$ cat config.mk
export PLATFORM = ihp-sg13g2
export DESIGN_NAME = universal_shift_register_n_flat
export DESIGN_NICKNAME = d
export VERILOG_FILES = /design/src/rtl/universal_shift_register_n_pkg.sv /design/src/rtl/universal_shift_register_n_if.sv /design/src/rtl/universal_shift_register_n_bit_counter.sv /design/src/rtl/universal_shift_register_n.sv /design/src/flat_wrapper.sv
export SDC_FILE = /design/constraint.sdc
export NUM_CORES = 1
export LEC_CHECK = 0
export ABC_AREA = 1
export BUFFER_PORTS_ARGS = -buffer_cell sg13g2_buf_1
export CORE_ASPECT_RATIO = 0.9
export CORE_MARGIN = 22
export CORE_UTILIZATION = 40
export DETAILED_ROUTE_END_ITERATION = 6
export SLEW_MARGIN = 25
export SYNTH_ARGS = -nofsm -noshare
export SYNTH_HDL_FRONTEND = slang
export SYNTH_SLANG_ARGS = --single-unit
$ cat constraint.sdc
create_clock -name clk -period 2.2 [get_ports clk]
set_input_delay 0.44 -clock clk [delete_from_list [all_inputs] [get_ports clk]]
set_output_delay 0.44 -clock clk [all_outputs]
set_load 0.05 [all_outputs]
$ cat src/rtl/universal_shift_register_n_pkg.sv
// Shared types for the universal shift register: operation modes and
// the bit-counter width helper.
package usr_pkg;

    typedef enum logic [2:0] {
        MODE_HOLD = 3'b000,
        MODE_SHL  = 3'b001,
        MODE_SHR  = 3'b010,
        MODE_ROL  = 3'b011,
        MODE_ROR  = 3'b100,
        MODE_SIPO = 3'b101,
        MODE_PISO = 3'b110,
        MODE_RSVD = 3'b111
    } mode_e;

    // Counter must hold 0..WIDTH.
    function automatic int unsigned cnt_width(input int unsigned width);
        return $clog2(width + 1);
    endfunction

endpackage

$ cat src/rtl/universal_shift_register_n_if.sv
// Control, data and status bundle of the universal shift register.
interface universal_shift_register_n_if
    import usr_pkg::*;
#(
    parameter int unsigned WIDTH = 8
);
    localparam int unsigned CNT_W = cnt_width(WIDTH);

    logic             enable;
    logic [2:0]       mode;
    logic             load;
    logic             ser_in;
    logic [WIDTH-1:0] parallel_in;
    logic             ser_out;
    logic [WIDTH-1:0] reg_data;
    logic [WIDTH-1:0] parallel_out;
    logic             frame_valid;
    logic             busy;
    logic             tx_done;
    logic [CNT_W-1:0] bit_cnt;

    modport master (
        output enable, mode, load, ser_in, parallel_in,
        input  ser_out, reg_data, parallel_out, frame_valid, busy, tx_done, bit_cnt
    );

    modport slave (
        input  enable, mode, load, ser_in, parallel_in,
        output ser_out, reg_data, parallel_out, frame_valid, busy, tx_done, bit_cnt
    );

endinterface

$ cat src/rtl/universal_shift_register_n_bit_counter.sv
// Frame bit counter: clear, increment, and a flag on the last bit of a frame.
module usr_bit_counter
    import usr_pkg::*;
#(
    parameter int unsigned WIDTH = 8,
    parameter int unsigned CNT_W = cnt_width(WIDTH)
) (
    input  logic             clk,
    input  logic             rst,
    input  logic             i_clr,
    input  logic             i_inc,
    output logic [CNT_W-1:0] o_cnt,
    output logic             o_wrap
);
    logic [CNT_W-1:0] r_cnt;
    logic [CNT_W-1:0] w_cnt_nxt;

    assign o_wrap = (r_cnt == CNT_W'(WIDTH - 1));
    assign o_cnt  = r_cnt;

    // Clear and increment together means the frame restarts and counts its first bit.
    always_comb begin
        w_cnt_nxt = r_cnt;
        if (i_clr) begin
            w_cnt_nxt = i_inc ? CNT_W'(1) : '0;
        end else if (i_inc) begin
            w_cnt_nxt = o_wrap ? '0 : r_cnt + CNT_W'(1);
        end
    end

    always_ff @(posedge clk) begin
        if (!rst) begin
            r_cnt <= '0;
        end else begin
            r_cnt <= w_cnt_nxt;
        end
    end

endmodule

$ cat src/rtl/universal_shift_register_n.sv
// N-bit universal shift register: shift/rotate, parallel load, and framed
// SIPO receive / PISO transmit with completion pulses.
module universal_shift_register_n
    import usr_pkg::*;
#(
    parameter int unsigned      WIDTH     = 8,
    parameter logic [WIDTH-1:0] RESET_VAL = '0
) (
    input logic                         clk,
    input logic                         rst,
    universal_shift_register_n_if.slave bus
);
    localparam int unsigned CNT_W = cnt_width(WIDTH);

    logic [WIDTH-1:0] r_data;
    logic             r_ser;
    logic [WIDTH-1:0] r_pout;
    logic             r_fv;
    logic             r_txd;
    logic             r_busy;
    mode_e            r_prev_mode;

    mode_e            w_mode;
    logic [WIDTH-1:0] w_data_nxt;
    logic             w_ser_nxt;
    logic [WIDTH-1:0] w_pout_nxt;
    logic             w_fv_nxt;
    logic             w_txd_nxt;
    logic             w_busy_nxt;
    logic             w_cnt_clr;
    logic             w_cnt_inc;
    logic [CNT_W-1:0] w_cnt;
    logic             w_cnt_wrap;
    logic             w_mode_clr;
    logic             w_busy_eff;
    logic             w_last;
    logic [WIDTH-1:0] w_shl;

    assign w_mode = mode_e'(bus.mode);

    // Leaving a framed mode abandons the frame before the new mode acts on this edge.
    assign w_mode_clr = ((r_prev_mode == MODE_SIPO) || (r_prev_mode == MODE_PISO)) &&
                        (w_mode != r_prev_mode);
    assign w_busy_eff = r_busy && !w_mode_clr;
    assign w_last     = w_cnt_wrap && !w_mode_clr;
    assign w_shl      = {r_data[WIDTH-2:0], bus.ser_in};

    usr_bit_counter #(
        .WIDTH (WIDTH),
        .CNT_W (CNT_W)
    ) u_bit_counter (
        .clk    (clk),
        .rst    (rst),
        .i_clr  (bus.enable && w_cnt_clr),
        .i_inc  (bus.enable && w_cnt_inc),
        .o_cnt  (w_cnt),
        .o_wrap (w_cnt_wrap)
    );

    always_comb begin
        w_data_nxt = r_data;
        w_ser_nxt  = r_ser;
        w_pout_nxt = r_pout;
        w_fv_nxt   = 1'b0;
        w_txd_nxt  = 1'b0;
        w_busy_nxt = w_busy_eff;
        w_cnt_clr  = w_mode_clr;
        w_cnt_inc  = 1'b0;
        if (bus.load) begin
            w_data_nxt = bus.parallel_in;
            w_cnt_clr  = 1'b1;
            w_busy_nxt = (w_mode == MODE_PISO);
        end else begin
            unique case (w_mode)
                MODE_SHL: begin
                    w_data_nxt = w_shl;
                    w_ser_nxt  = r_data[WIDTH-1];
                end
                MODE_SHR: begin
                    w_data_nxt = {bus.ser_in, r_data[WIDTH-1:1]};
                    w_ser_nxt  = r_data[0];
                end
                MODE_ROL: begin
                    w_data_nxt = {r_data[WIDTH-2:0], r_data[WIDTH-1]};
                    w_ser_nxt  = r_data[WIDTH-1];
                end
                MODE_ROR: begin
                    w_data_nxt = {r_data[0], r_data[WIDTH-1:1]};
                    w_ser_nxt  = r_data[0];
                end
                MODE_SIPO: begin
                    w_data_nxt = w_shl;
                    w_ser_nxt  = r_data[WIDTH-1];
                    w_cnt_inc  = 1'b1;
                    if (w_last) begin
                        w_pout_nxt = w_shl;
                        w_fv_nxt   = 1'b1;
                    end
                end
                MODE_PISO: begin
                    if (w_busy_eff) begin
                        w_data_nxt = {r_data[WIDTH-2:0], 1'b0};
                        w_ser_nxt  = r_data[WIDTH-1];
                        w_cnt_inc  = 1'b1;
                        if (w_last) begin
                            w_busy_nxt = 1'b0;
                            w_txd_nxt  = 1'b1;
                        end
                    end
                end
                MODE_HOLD, MODE_RSVD: ;
                default: ;
            endcase
        end
    end

    always_ff @(posedge clk) begin
        if (!rst) begin
            r_data      <= RESET_VAL;
            r_ser       <= 1'b0;
            r_pout      <= '0;
            r_fv        <= 1'b0;
            r_txd       <= 1'b0;
            r_busy      <= 1'b0;
            r_prev_mode <= MODE_HOLD;
        end else if (!bus.enable) begin
            r_fv  <= 1'b0;
            r_txd <= 1'b0;
        end else begin
            r_data      <= w_data_nxt;
            r_ser       <= w_ser_nxt;
            r_pout      <= w_pout_nxt;
            r_fv        <= w_fv_nxt;
            r_txd       <= w_txd_nxt;
            r_busy      <= w_busy_nxt;
            r_prev_mode <= w_mode;
        end
    end

    assign bus.ser_out      = r_ser;
    assign bus.reg_data     = r_data;
    assign bus.parallel_out = r_pout;
    assign bus.frame_valid  = r_fv;
    assign bus.busy         = r_busy;
    assign bus.tx_done      = r_txd;
    assign bus.bit_cnt      = w_cnt;

endmodule

$ cat src/flat_wrapper.sv
// flat-port wrapper written by rule: the top's interface ports become plain ports
module universal_shift_register_n_flat import usr_pkg::*;
#(
    parameter int unsigned      WIDTH     = 8,
    parameter logic [WIDTH-1:0] RESET_VAL = '0
)
  (clk, rst, bus_enable, bus_mode, bus_load, bus_ser_in, bus_parallel_in, bus_ser_out, bus_reg_data, bus_parallel_out, bus_frame_valid, bus_busy, bus_tx_done, bus_bit_cnt);
  universal_shift_register_n_if #(.WIDTH(WIDTH)) bus_i ();
  input logic clk;
  input logic rst;
  input wire logic [$bits(bus_i.enable)-1:0] bus_enable;
  input wire logic [$bits(bus_i.mode)-1:0] bus_mode;
  input wire logic [$bits(bus_i.load)-1:0] bus_load;
  input wire logic [$bits(bus_i.ser_in)-1:0] bus_ser_in;
  input wire logic [$bits(bus_i.parallel_in)-1:0] bus_parallel_in;
  output wire logic [$bits(bus_i.ser_out)-1:0] bus_ser_out;
  output wire logic [$bits(bus_i.reg_data)-1:0] bus_reg_data;
  output wire logic [$bits(bus_i.parallel_out)-1:0] bus_parallel_out;
  output wire logic [$bits(bus_i.frame_valid)-1:0] bus_frame_valid;
  output wire logic [$bits(bus_i.busy)-1:0] bus_busy;
  output wire logic [$bits(bus_i.tx_done)-1:0] bus_tx_done;
  output wire logic [$bits(bus_i.bit_cnt)-1:0] bus_bit_cnt;
  assign bus_i.enable = bus_enable;
  assign bus_i.mode = bus_mode;
  assign bus_i.load = bus_load;
  assign bus_i.ser_in = bus_ser_in;
  assign bus_i.parallel_in = bus_parallel_in;
  assign bus_ser_out = bus_i.ser_out;
  assign bus_reg_data = bus_i.reg_data;
  assign bus_parallel_out = bus_i.parallel_out;
  assign bus_frame_valid = bus_i.frame_valid;
  assign bus_busy = bus_i.busy;
  assign bus_tx_done = bus_i.tx_done;
  assign bus_bit_cnt = bus_i.bit_cnt;
  universal_shift_register_n #(.WIDTH(WIDTH), .RESET_VAL(RESET_VAL)) u_core (.clk(clk), .rst(rst), .bus(bus_i));
endmodule
==> reports/metrics.yaml, run 1 <==
critical_path:
  startpoint: "bus_mode[1]"
  crit_chain: "buf_1, nand3_1, nand2_1, nand2_1, nand2_2, nand3_1, nor2_2, nand2_2, buf_1, o21ai_1, a21oi_1"
  crit_arrival_ns: 1.48
  ff2ff_path_depth: 10
  critPathLaunchType: "primary input"
  crit_path_max_fanout: 8
  crit_cells: 11
  cp_slowest_cell: "buf_1"
  cp-endpoint: "u_core.bus.parallel_out[2]"
  rr_endpoint: "u_core.bus.parallel_out[2]"
  critical_path_required_ns: 2.27
  worstSetupEndpointType: "flip-flop"
  critPathTopFamily: "simple AND/OR/NAND/NOR gates"
  regToRegSetupSlack_ns: 1.08
  max_stage_delay_ns: 0.16
  path_class: "in -> reg"
  rr_startpoint: "u_core.r_prev_mode[1]"
  crit_buf_inv: 2
hold_path:
  hp-class: "reg -> reg"
logic_synthesis:
  yosys_warnings: 1
  synth_cells: 205
  ys_seq_area_share_pct: 47.1
  synth-seq-cells: 27
  synthDistinctLibCells: 24
  avgSynthCellArea_um2: 13.7
  synth_area_um2: 2810
floorplan:
  dieArea_um2: 16300
  fp.dieH_um: 123
  die_x_um: 132
  rows: 20
  coreArea_um2: 6640
  taps: 0
  io_pins: 40
  start_util_pct: 42.3
clock_tree:
  cts-resized-gates: 0
  root_buffer: "buf_4"
  cts.clk_slew.worst_paths_ns: 0.05
  cts_buffers: 5
  cts_setup_buffers: 0
  cts_tree: "done"
  clock_path_buffers: 2
  cts.sinks: 27
  clock_latency_ns: 0.20
  h-tree-depth: 2
  ctsHoldBuffers: 0
layout:
  nNetsFinal: 296
  area_delta_synth_final_pct: 19.1
  regArea_um2: 1320
  fillers: 416
  multi_input_comb_area_um2: 1220
  diodes: 0
  layout-drive-gt1-share_pct: 5.38
power_and_ir_drop:
  cellLeakagePower_nw: 214
  ir_drop_uv: 1480
  powerDensity_nw_per_um2: 302
grt:
  overflow: 0
  grtUsageTotal_pct: 4.63
  grt_busiest_layer: "Metal2"
  grt.metal3_usage_pct: 8.47
  grt_max_degree: 9
  grt_pass1_vias: 1461
  use_metal2_pct: 10.2
  grt_use_metal4_pct: 0
  grt_pass1_wl_mm: 8.52
  grt_antenna_before_repair: 0
sta:
  max_freq_mhz: 712
  drv_slew: 0
  rsz0062_at_grt: "false"
  max_slew.worst_pin.slew_ns: 0.235
  finalClockSkew_ns: 0.00718
  layout_min_cycle_time_ns: 1.40
  fanout_violations: 0
  maxSlewHeadroom_pct: 90.6
  setup_viol_count_final: 0
  timing.final.crit_share_pct: 63.8
  hold_ws_ns: 0.287
  setup_tns_ns: 0
  hold_viol: 0
placed_design:
  place_congestion: 0.517
  hpwl_mm: 4.39
  numPortBuffers: 39
detailed_routing:
  viasPerCell: 5.01
  ant_nets: 0
  dr.first_iter.drc_count: 59
  routed_wl_mm: 5.35
  dr.pass1.iters: 4
  drc: 0
  vias: 1399
  wl_per_cell_um: 19.2
outcome:
  status: "finished clean"
job:
  max-cap-violations: 0
-- registers in the layout, summed over array words and instances (netlist names) --
signal                      cells
u_core.bus.reg_data             8
u_core.u_bit_counter.o_cnt      4
u_core.bus.frame_valid          1
u_core.r_prev_mode              3
u_core.bus.tx_done              1
u_core.bus.ser_out              1
u_core.bus.parallel_out         8
u_core.bus.busy                 1
-- placed cells by master, fill, tap and decap left out, drive strengths merged --
| master | count |
|---|---|
| a22oi | 1 |
| nand4 | 1 |
| nand3b | 1 |
| nor4 | 1 |
| o21ai | 26 |
| inv | 29 |
| nor2b | 3 |
| nand2 | 35 |
| a21oi | 24 |
| tiehi | 27 |
| nor2 | 27 |
| dfrbpq | 27 |
| buf | 54 |
| or4 | 1 |
| nand2b | 6 |
| nor3 | 1 |
| nand3 | 15 |
-- power breakdown --
group / total (mW) / internal (mW) / switching, mW
Combinational: 0.124 / 0.0371 / 0.0865
Sequential: 0.696 / 0.683 / 0.0125
Clock: 0.189 / 0.0856 / 0.104
-- metrics by stage --
step	worst slack (ns)	utilization [%]	std cells	area [µm²]	total power, mW
after global placement	0.644	49.2	273	3270	0.828
final	0.796	50.4	279	3340	1.01
after CTS	0.800	50.4	279	3340	1.02
after floorplan	0.894	-	231	3000	0.795
after detailed placement	0.591	49.2	273	3270	0.829
after global routing	0.683	50.4	279	3340	1.06
-- cell usage after synthesis --
| cell | n | area share [%] |
|---|---|---|
| nand3_1 | 15 | 4.8 |
| nand2_1 | 29 | 7.5 |
| nand2_2 | 6 | 2.3 |
| inv_1 | 26 | 5.0 |
| inv_4 | 1 | 0.39 |
| nor2_1 | 26 | 6.7 |
| nand2b_1 | 6 | 1.9 |
| a21oi_2 | 1 | 0.52 |
| dfrbpq_1 | 27 | 47 |
| inv_8 | 1 | 0.65 |
| nor3_1 | 1 | 0.32 |
| buf_1 | 4 | 1.0 |
| nand4_1 | 1 | 0.39 |
| nor2_2 | 1 | 0.39 |
| nand3b_1 | 1 | 0.45 |
| tiehi | 1 | 0.26 |
| a21oi_1 | 23 | 7.4 |
| a22oi_1 | 1 | 0.39 |
| nor2b_1 | 3 | 0.97 |
| or4_1 | 1 | 0.52 |
| o21ai_1 | 26 | 8.4 |
| buf_8 | 2 | 1.7 |
| nor4_1 | 1 | 0.39 |
| buf_2 | 1 | 0.32 |
-- cell type report --
class	count	share of cell area, %
clock buffer	5	2.17
clock inverter	1	0.163
timing repair buffer	49	10.6
tie	27	5.86
sequential	27	39.6
multi-input combinational	142	36.5
inverter	28	5.10
-- cells by family (layout without fill, tap and decap cells) --
family                 count (synthesis)  in the layout  synth area share [%]
AO/OA/AOI/OAI                         51             51                  16.7
other                                  1             27                 0.259
flip-flops                            27             27                  47.1
buffers and inverters                 35             83                  9.11
AND/OR/NAND/NOR                       91             91                  26.8
-- how the worst min path moves through the flow --
stage | start | endpoint | slack [ns] | cells past startpoint
final | u_core.bus.parallel_out[1] | u_core.bus.parallel_out[1] | 0.29 | 2
after detailed placement | u_core.bus.parallel_out[1] | u_core.bus.parallel_out[1] | 0.28 | 2
after global placement | u_core.bus.parallel_out[4] | u_core.bus.parallel_out[4] | 0.28 | 2
after floorplan | u_core.r_prev_mode[1] | u_core.r_prev_mode[1] | 0.30 | 2
after CTS | u_core.bus.parallel_out[5] | u_core.bus.parallel_out[5] | 0.29 | 2
after global routing | u_core.bus.ser_out | u_core.bus.ser_out | 0.31 | 2
-- metal layers --
layer   wire length, µm  part of all wire (%)
Metal4               47                  0.88
Metal2             2610                    49
Metal5                0                     0
Metal3             2690                    50
-- worst min-delay path, stage by stage (launching register included) --
cell,delay [ns]
dfrbpq_1,0.18
inv_1,0.03
a21oi_1,0.05
Power figures use the tool's default switching activity.
==> run 2: changes to the inputs <==
Settings changed: ABC_AREA 1 to 0.
Clock period 2.2 ns to 1.1 ns, I/O delays scaled along.
==> run 2 against run 1 <==
Compared with the run above:
- sequential share of layout area fell by 6.3 points
- worst hold slack improved by 0.0076 ns
- the run now ends with negative setup slack unresolved
- total power rose by 100%
- largest cell class is now multi-input gates
- core utilization rose by 4.7 points
- via count rose by 15%
- non-clock buffer count rose by 50
- largest power group unchanged
- combinational power rose by 110%
==> reports/metrics.yaml, run 2 <==
outcome:
  status: "finished, violations left"
  failed_checks: "negative setup slack"
placed_design:
  dp_slack_ns: -0.154  # -0.746 ns
  numPortBuffers: 39  # unchanged
  place_congestion: 0.491  # -4.9%
  hpwl_mm: 5.27  # +20%
critical_path:
  critical_path_required_ns: 1.18  # -1.09 ns
  path_class: "reg -> reg"
  max_stage_delay_ns: 0.19  # +0.03 ns
  crit_chain: "nand2b_1, nor4_2, nand4_1, buf_2, buf_8, mux2_1, and2_1"
  critPathLaunchType: "flip-flop"
  cp_slowest_cell: "dfrbpq_1"
  worstSetupEndpointType: "flip-flop"
  critPathTopFamily: "simple AND/OR/NAND/NOR gates"
  crit_path_max_fanout: 7  # -1
  crit_buf_inv: 2  # unchanged
  crit_arrival_ns: 1.19  # -0.29 ns
clock_tree:
  cts_tree: "done"
  h-tree-depth: 2  # unchanged
  clock_path_buffers: 2  # unchanged
  root_buffer: "buf_4"
  cts_buffers: 5  # unchanged
  clock_latency_ns: 0.20  # about the same
  ctsHoldBuffers: 0  # unchanged
  cts.sinks: 27  # unchanged
  cts.clk_slew.worst_paths_ns: 0.05  # about the same
logic_synthesis:
  synth_cells: 188  # -8.3%
  synth_common_cells: "27 x dfrbpq_1, 19 x mux2_1, 19 x nand2_1"
  synthDistinctLibCells: 29  # +21%
  yosys_warnings: 1  # unchanged
  synth.most_common_cell: "dfrbpq_1"
  ys_seq_area_share_pct: 43.6  # -3.5 points
  synth_ff_type: "dfrbpq_1"
  synth_area_um2: 3040  # +8.1%
  synth-seq-cells: 27  # unchanged
  avgSynthCellArea_um2: 16.1  # +18%
  yosysTopAreaCell: "dfrbpq_1"
  synth_top_area_share_pct: 43.6  # -3.5 points
  synth.top_cells.by_area: "dfrbpq_1 44%, mux2_1 11%, o21ai_1 5.4%"
layout:
  layout_commonest_cell: "buf_1"
  final_cell_mix: "86 x buf_1, 27 x tiehi, 22 x dfrbpq_1"
  nNetsFinal: 327  # +10%
  layout-drive-gt1-share_pct: 10.6  # +5.2 points
  diodes: 0  # unchanged
  area_delta_synth_final_pct: 31.9
grt:
  grt_max_degree: 9  # unchanged
  grt_pass1_wl_mm: 10.4  # +22%
  grt_antenna_before_repair: 0  # unchanged
  grt_pass1_vias: 1661  # +14%
  overflow: 0  # unchanged
  grtUsageTotal_pct: 5.44  # +0.81 points
detailed_routing:
  vias: 1610  # +15%
  dr.first_iter.drc_count: 53  # -10%
  routed_wl_mm: 6.63  # +24%
  drc: 0  # unchanged
  dr.pass1.iters: 4  # unchanged
  ant_nets: 0  # unchanged
  viasPerCell: 5.16  # +2.9%
  wl_per_cell_um: 21.2  # +11%
job:
  max-cap-violations: 0  # unchanged
sta:
  maxSlewHeadroom_pct: 91.1  # +0.44 points
  timing.final.crit_share_pct: 101
  max_freq_mhz: 900
  max_slew.worst_pin.slew_ns: 0.224  # -0.0111 ns
  setup_viol_count_final: 7  # +7
  fin_ws_ns: -0.0105  # -0.807 ns
  rsz0062_at_grt: "true"
  finalClockSkew_ns: 0.00729  # +0.000102 ns
  drv_slew: 0  # unchanged
  fanout_violations: 0  # unchanged
  hold_viol: 0  # unchanged
  layout_min_cycle_time_ns: 1.11
floorplan:
  taps: 0  # unchanged
  rows: 21  # +5.0%
  dieArea_um2: 17200  # +5.3%
  fp.dieH_um: 127  # +2.6%
  coreArea_um2: 7280  # +9.6%
  start_util_pct: 41.7  # -0.56 points
  die_x_um: 136  # +2.7%
  io_pins: 40  # unchanged
power_and_ir_drop:
  p_int_mw: 1.65  # +110%
  combPwrFrac_pct: 12.7  # +0.4 points
  p_total_mw: 2.04  # +100%
  clkPwrFrac_pct: 19.8  # +1.0 points
  powerDensity_nw_per_um2: 510  # +69%
  ir_drop_uv: 5010  # +240%
  p_seq_share_pct: 67.5  # -1.5 points
  power_switching_mw: 0.386  # +90%
  switching_share_pct: 18.9  # -1.2 points
  cellLeakagePower_nw: 217  # +1.6%
hold_path:
  hp-class: "in -> reg"
==> run 2: kinds of logic (layout without fill, tap and decap cells) <==
group | Yosys count | count (layout) | synth area share [%]
other | 1 | 27 | 0.239
xor gates and xnor gates | 1 | 1 | 0.478
AOI/OAI and AO/OA | 47 | 47 | 15.4
DFF | 27 | 27 | 43.6
buffers and inverters | 21 | 119 | 6.52
and+or+nand+nor | 72 | 72 | 22.4
muxes | 19 | 19 | 11.4
==> run 2: metal layers <==
layer,wire [µm],part of all wire [%],track usage [%]
Metal4,127,1.9,0
Metal3,3040,46,8.77
Metal2,3460,52,13.5
Metal5,0,0,0
==> run 2: timing repair <==
item	CTS	global route
cloned	0	0
endpoints found under the setup margin	8	19
setup buffers	1	7
pin swaps	3	14
resized for setup	2	8
==> run 2: final timing paths <==
check                                 from                       endpoint  slack, ns  depth (start not counted)
max          u_core.u_bit_counter.o_cnt[3]     u_core.bus.parallel_out[3]      -0.01                          7
min                     bus_parallel_in[5]         u_core.bus.reg_data[5]       0.29                          5
max reg2reg  u_core.u_bit_counter.o_cnt[3]     u_core.bus.parallel_out[3]      -0.01                          7
min reg2reg  u_core.u_bit_counter.o_cnt[3]  u_core.u_bit_counter.o_cnt[3]       0.30                          2
==> run 2: worst register-to-register path, stage delays in order (launching register included) <==
cell	delay (ns)
dfrbpq_1	0.19
nand2b_1	0.11
nor4_2	0.15
nand4_1	0.12
buf_2	0.12
buf_8	0.09
mux2_1	0.13
and2_1	0.08
==> run 2: layout make-up <==
| class | instances | area [µm²] |
|---|---|---|
| Multi-Input combinational cell | 139 | 1530 |
| Timing Repair Buffer | 99 | 789 |
| Sequential cell | 27 | 1330 |
| Fill cell | 449 | 3270 |
| Inverter | 12 | 65.3 |
| Clock inverter | 1 | 5.44 |
| Clock buffer | 7 | 87.1 |
| Tie cell | 27 | 196 |
==> run 2: power groups by stage <==
stage / registers (mW) / clock network [mW] / logic (mW)
after global routing: 1.38 / 0.458 / 0.285
after CTS: 1.38 / 0.431 / 0.254
final: 1.38 / 0.403 / 0.260
after global placement: 1.40 / 0 / 0.250
after detailed placement: 1.40 / 0 / 0.252
after floorplan: 1.42 / 0 / 0.130
==> run 2: metrics by stage <==
stage	instance area [µm²]	TNS, ns	std cells	util [%]	hold slack [ns]
6_report	4000	-0.0336	312	55.0	0.295
5_1_grt	4000	-1.16	312	55.0	0.295
4_1_cts	3930	-0.404	306	54.0	0.281
3_5_place_dp	3820	-2.26	297	52.5	0.285
3_3_place_gp	3820	-1.76	297	52.5	0.282
2_1_floorplan	3230	-0.295	214	-	0.288
==> run 3: changes to the inputs <==
==> constraint.sdc (replaced) <==
create_clock -name clk -period 1.1 [get_ports clk]
set_input_delay 0.055 -clock clk [delete_from_list [all_inputs] [get_ports clk]]
set_output_delay 0.055 -clock clk [all_outputs]
set_load 0.05 [all_outputs]
==> run 3 against run 2 <==
Compared with the run above:
- the flow now finishes without violations
- count of clock-buffer cells in the layout stayed put
- sequential share of layout area grew 1.4 points
- critical path depth fell by 1
- cell count shrank 6.1%
- clock power shrank 1%
- first-iteration DRC count increased by 77%
- register-to-register slack hardly changed
- maximum frequency up 1.2%
- flip-flop and latch count unchanged
- global-route usage grew 0.12 points
- combinational power is 5% lower
- worst hold slack worse by 0.18 ns
- critical path type unchanged
==> reports/metrics.yaml, run 3 (same netlist as run 2, synthesis figures left out) <==
floorplan:
  fp.dieH_um: 127  # unchanged
  io_pins: 40  # unchanged
  start_util_pct: 41.7  # unchanged
  coreArea_um2: 7280  # unchanged
  rows: 21  # unchanged
  die_x_um: 136  # unchanged
  dieArea_um2: 17200  # unchanged
  taps: 0  # unchanged
placed_design:
  numPortBuffers: 39  # unchanged
  hpwl_mm: 5.22  # -1.1%
  place_congestion: 0.491  # about the same
grt:
  grt_antenna_before_repair: 0  # unchanged
  overflow: 0  # unchanged
  grtUsageTotal_pct: 5.56  # +0.12 points
  grt_pass1_vias: 1709  # +2.9%
  grt_max_degree: 9  # unchanged
  grt_pass1_wl_mm: 10.6  # +2.3%
sta:
  fanout_violations: 0  # unchanged
  layout_min_cycle_time_ns: 1.10  # -0.0135 ns
  max_slew.worst_pin.slew_ns: 0.224  # +0.000310 ns
  setup_viol_count_final: 0  # -7
  maxSlewHeadroom_pct: 91.1  # about the same
  finalClockSkew_ns: 0.00699  # -0.000294 ns
  hold_viol: 0  # unchanged
  max_freq_mhz: 912  # +1.2%
  drv_slew: 0  # unchanged
  hold_ws_ns: 0.116  # -0.179 ns
  timing.final.crit_share_pct: 99.7  # -1.2 points
  rsz0062_at_grt: "true"
detailed_routing:
  wl_per_cell_um: 22.1  # +4.2%
  detailroute.wirelength.metal4_um: 168  # +32%
  routed_wl_mm: 6.49  # -2.1%
  wl_metal2_mm: 3.37  # -2.7%
  ant_nets: 0  # unchanged
  viasPerCell: 5.32  # +3.0%
  vias: 1558  # -3.2%
  dr.pass1.iters: 4  # unchanged
  wl_metal3_mm: 2.95  # -3.0%
  dr.first_iter.drc_count: 94  # +77%
  drc: 0  # unchanged
layout:
  area_delta_synth_final_pct: 26.4
  final_cell_mix: "76 x buf_1, 27 x tiehi, 22 x dfrbpq_1"
  nNetsFinal: 308  # -5.8%
  layout-drive-gt1-share_pct: 7.85  # -2.7 points
  layout_commonest_cell: "buf_1"
  diodes: 0  # unchanged
power_and_ir_drop:
  p_int_mw: 1.64  # -0.63%
  p_total_mw: 2.02  # -0.93%
  cellLeakagePower_nw: 225  # +3.5%
  combPwrFrac_pct: 12.2  # -0.5 points
  powerDensity_nw_per_um2: 527  # +3.4%
  switching_share_pct: 18.7  # -0.24 points
  power_switching_mw: 0.377  # -2.2%
  p_seq_share_pct: 68.1  # +0.6 points
  ir_drop_uv: 4730  # -5.5%
  clkPwrFrac_pct: 19.7  # about the same
clock_tree:
  clock_latency_ns: 0.20  # about the same
  cts_tree: "done"
  ctsHoldBuffers: 0  # unchanged
  cts.clk_slew.worst_paths_ns: 0.05  # about the same
  clock_path_buffers: 2  # unchanged
  cts.sinks: 27  # unchanged
  h-tree-depth: 2  # unchanged
  cts_buffers: 5  # unchanged
  root_buffer: "buf_4"
critical_path:
  path_class: "reg -> reg"
  critPathLaunchType: "flip-flop"
  worstSetupEndpointType: "flip-flop"
  crit_arrival_ns: 1.18  # about the same
  crit_path_max_fanout: 7  # unchanged
  critical_path_required_ns: 1.18  # about the same
outcome:
  status: "finished clean"
job:
  max-cap-violations: 0  # unchanged
hold_path:
  hp-class: "in -> reg"
==> run 3: repair_timing <==
item	in CTS	in global routing
gates resized for setup	0	5
pin swaps	3	5
setup endpoints to repair	8	20
setup buffers	0	3
==> run 3: worst paths after layout <==
kind	from	end	slack [ns]	cells after the start
worst max-delay path	u_core.u_bit_counter.o_cnt[2]	u_core.bus.parallel_out[2]	0.003	6
worst min-delay path	bus_parallel_in[6]	u_core.bus.reg_data[6]	0.12	5
worst max register to register	u_core.u_bit_counter.o_cnt[2]	u_core.bus.parallel_out[2]	0.003	6
worst min register to register	u_core.u_bit_counter.o_cnt[3]	u_core.u_bit_counter.o_cnt[3]	0.30	2
==> run 3: area by class of cell <==
| type | count | area (µm²) |
|---|---|---|
| Inverter | 12 | 65.3 |
| Clock inverter | 1 | 5.44 |
| Tie cell | 27 | 196 |
| Clock buffer | 7 | 87.1 |
| Timing Repair Buffer | 80 | 626 |
| Multi-Input combinational cell | 139 | 1530 |
| Sequential cell | 27 | 1330 |
| Fill cell | 451 | 3440 |
==> run 3: critical path, cell delays in order, from the launching register on <==
cell and delay [ns]:
dfrbpq_2 0.19, nand3_1 0.13, nor4_2 0.15, nand4_1 0.15, buf_4 0.14, mux2_1 0.14, and2_1 0.08
==> run 3: metrics by stage <==
stage                     setup WS [ns]  std cells  TNS [ns]  util [%]  instance area, µm²
after global placement          -0.0167        282   -0.0870      50.8                3700
after detailed placement        -0.0449        282    -0.289      50.8                3700
final                           0.00299        293         0      52.7                3840
after global routing             -0.116        293    -0.845      52.7                3840
after floorplan                 -0.0363        214    -0.295         -                3230
after CTS                       -0.0463        290    -0.296      52.1                3790
==> run 3: metal layers <==
| layer | part of all wire [%] | vias to the layer above | global-route usage (%) |
|---|---|---|---|
| Metal2 | 52 | 665 | 13.8 |
| Metal1 | - | 865 | - |
| Metal5 | 0 | - | 0 |
| Metal4 | 2.6 | 0 | 0 |
| Metal3 | 45 | 28 | 8.98 |
==> run 3: power by group through the flow <==
stage                     clock, mW  sequential [mW]  combinational [mW]
final                         0.399             1.38               0.246
after global routing          0.446             1.38               0.273
after CTS                     0.413             1.38               0.242
after detailed placement          0             1.40               0.240
after global placement            0             1.40               0.239
after floorplan                   0             1.42               0.130
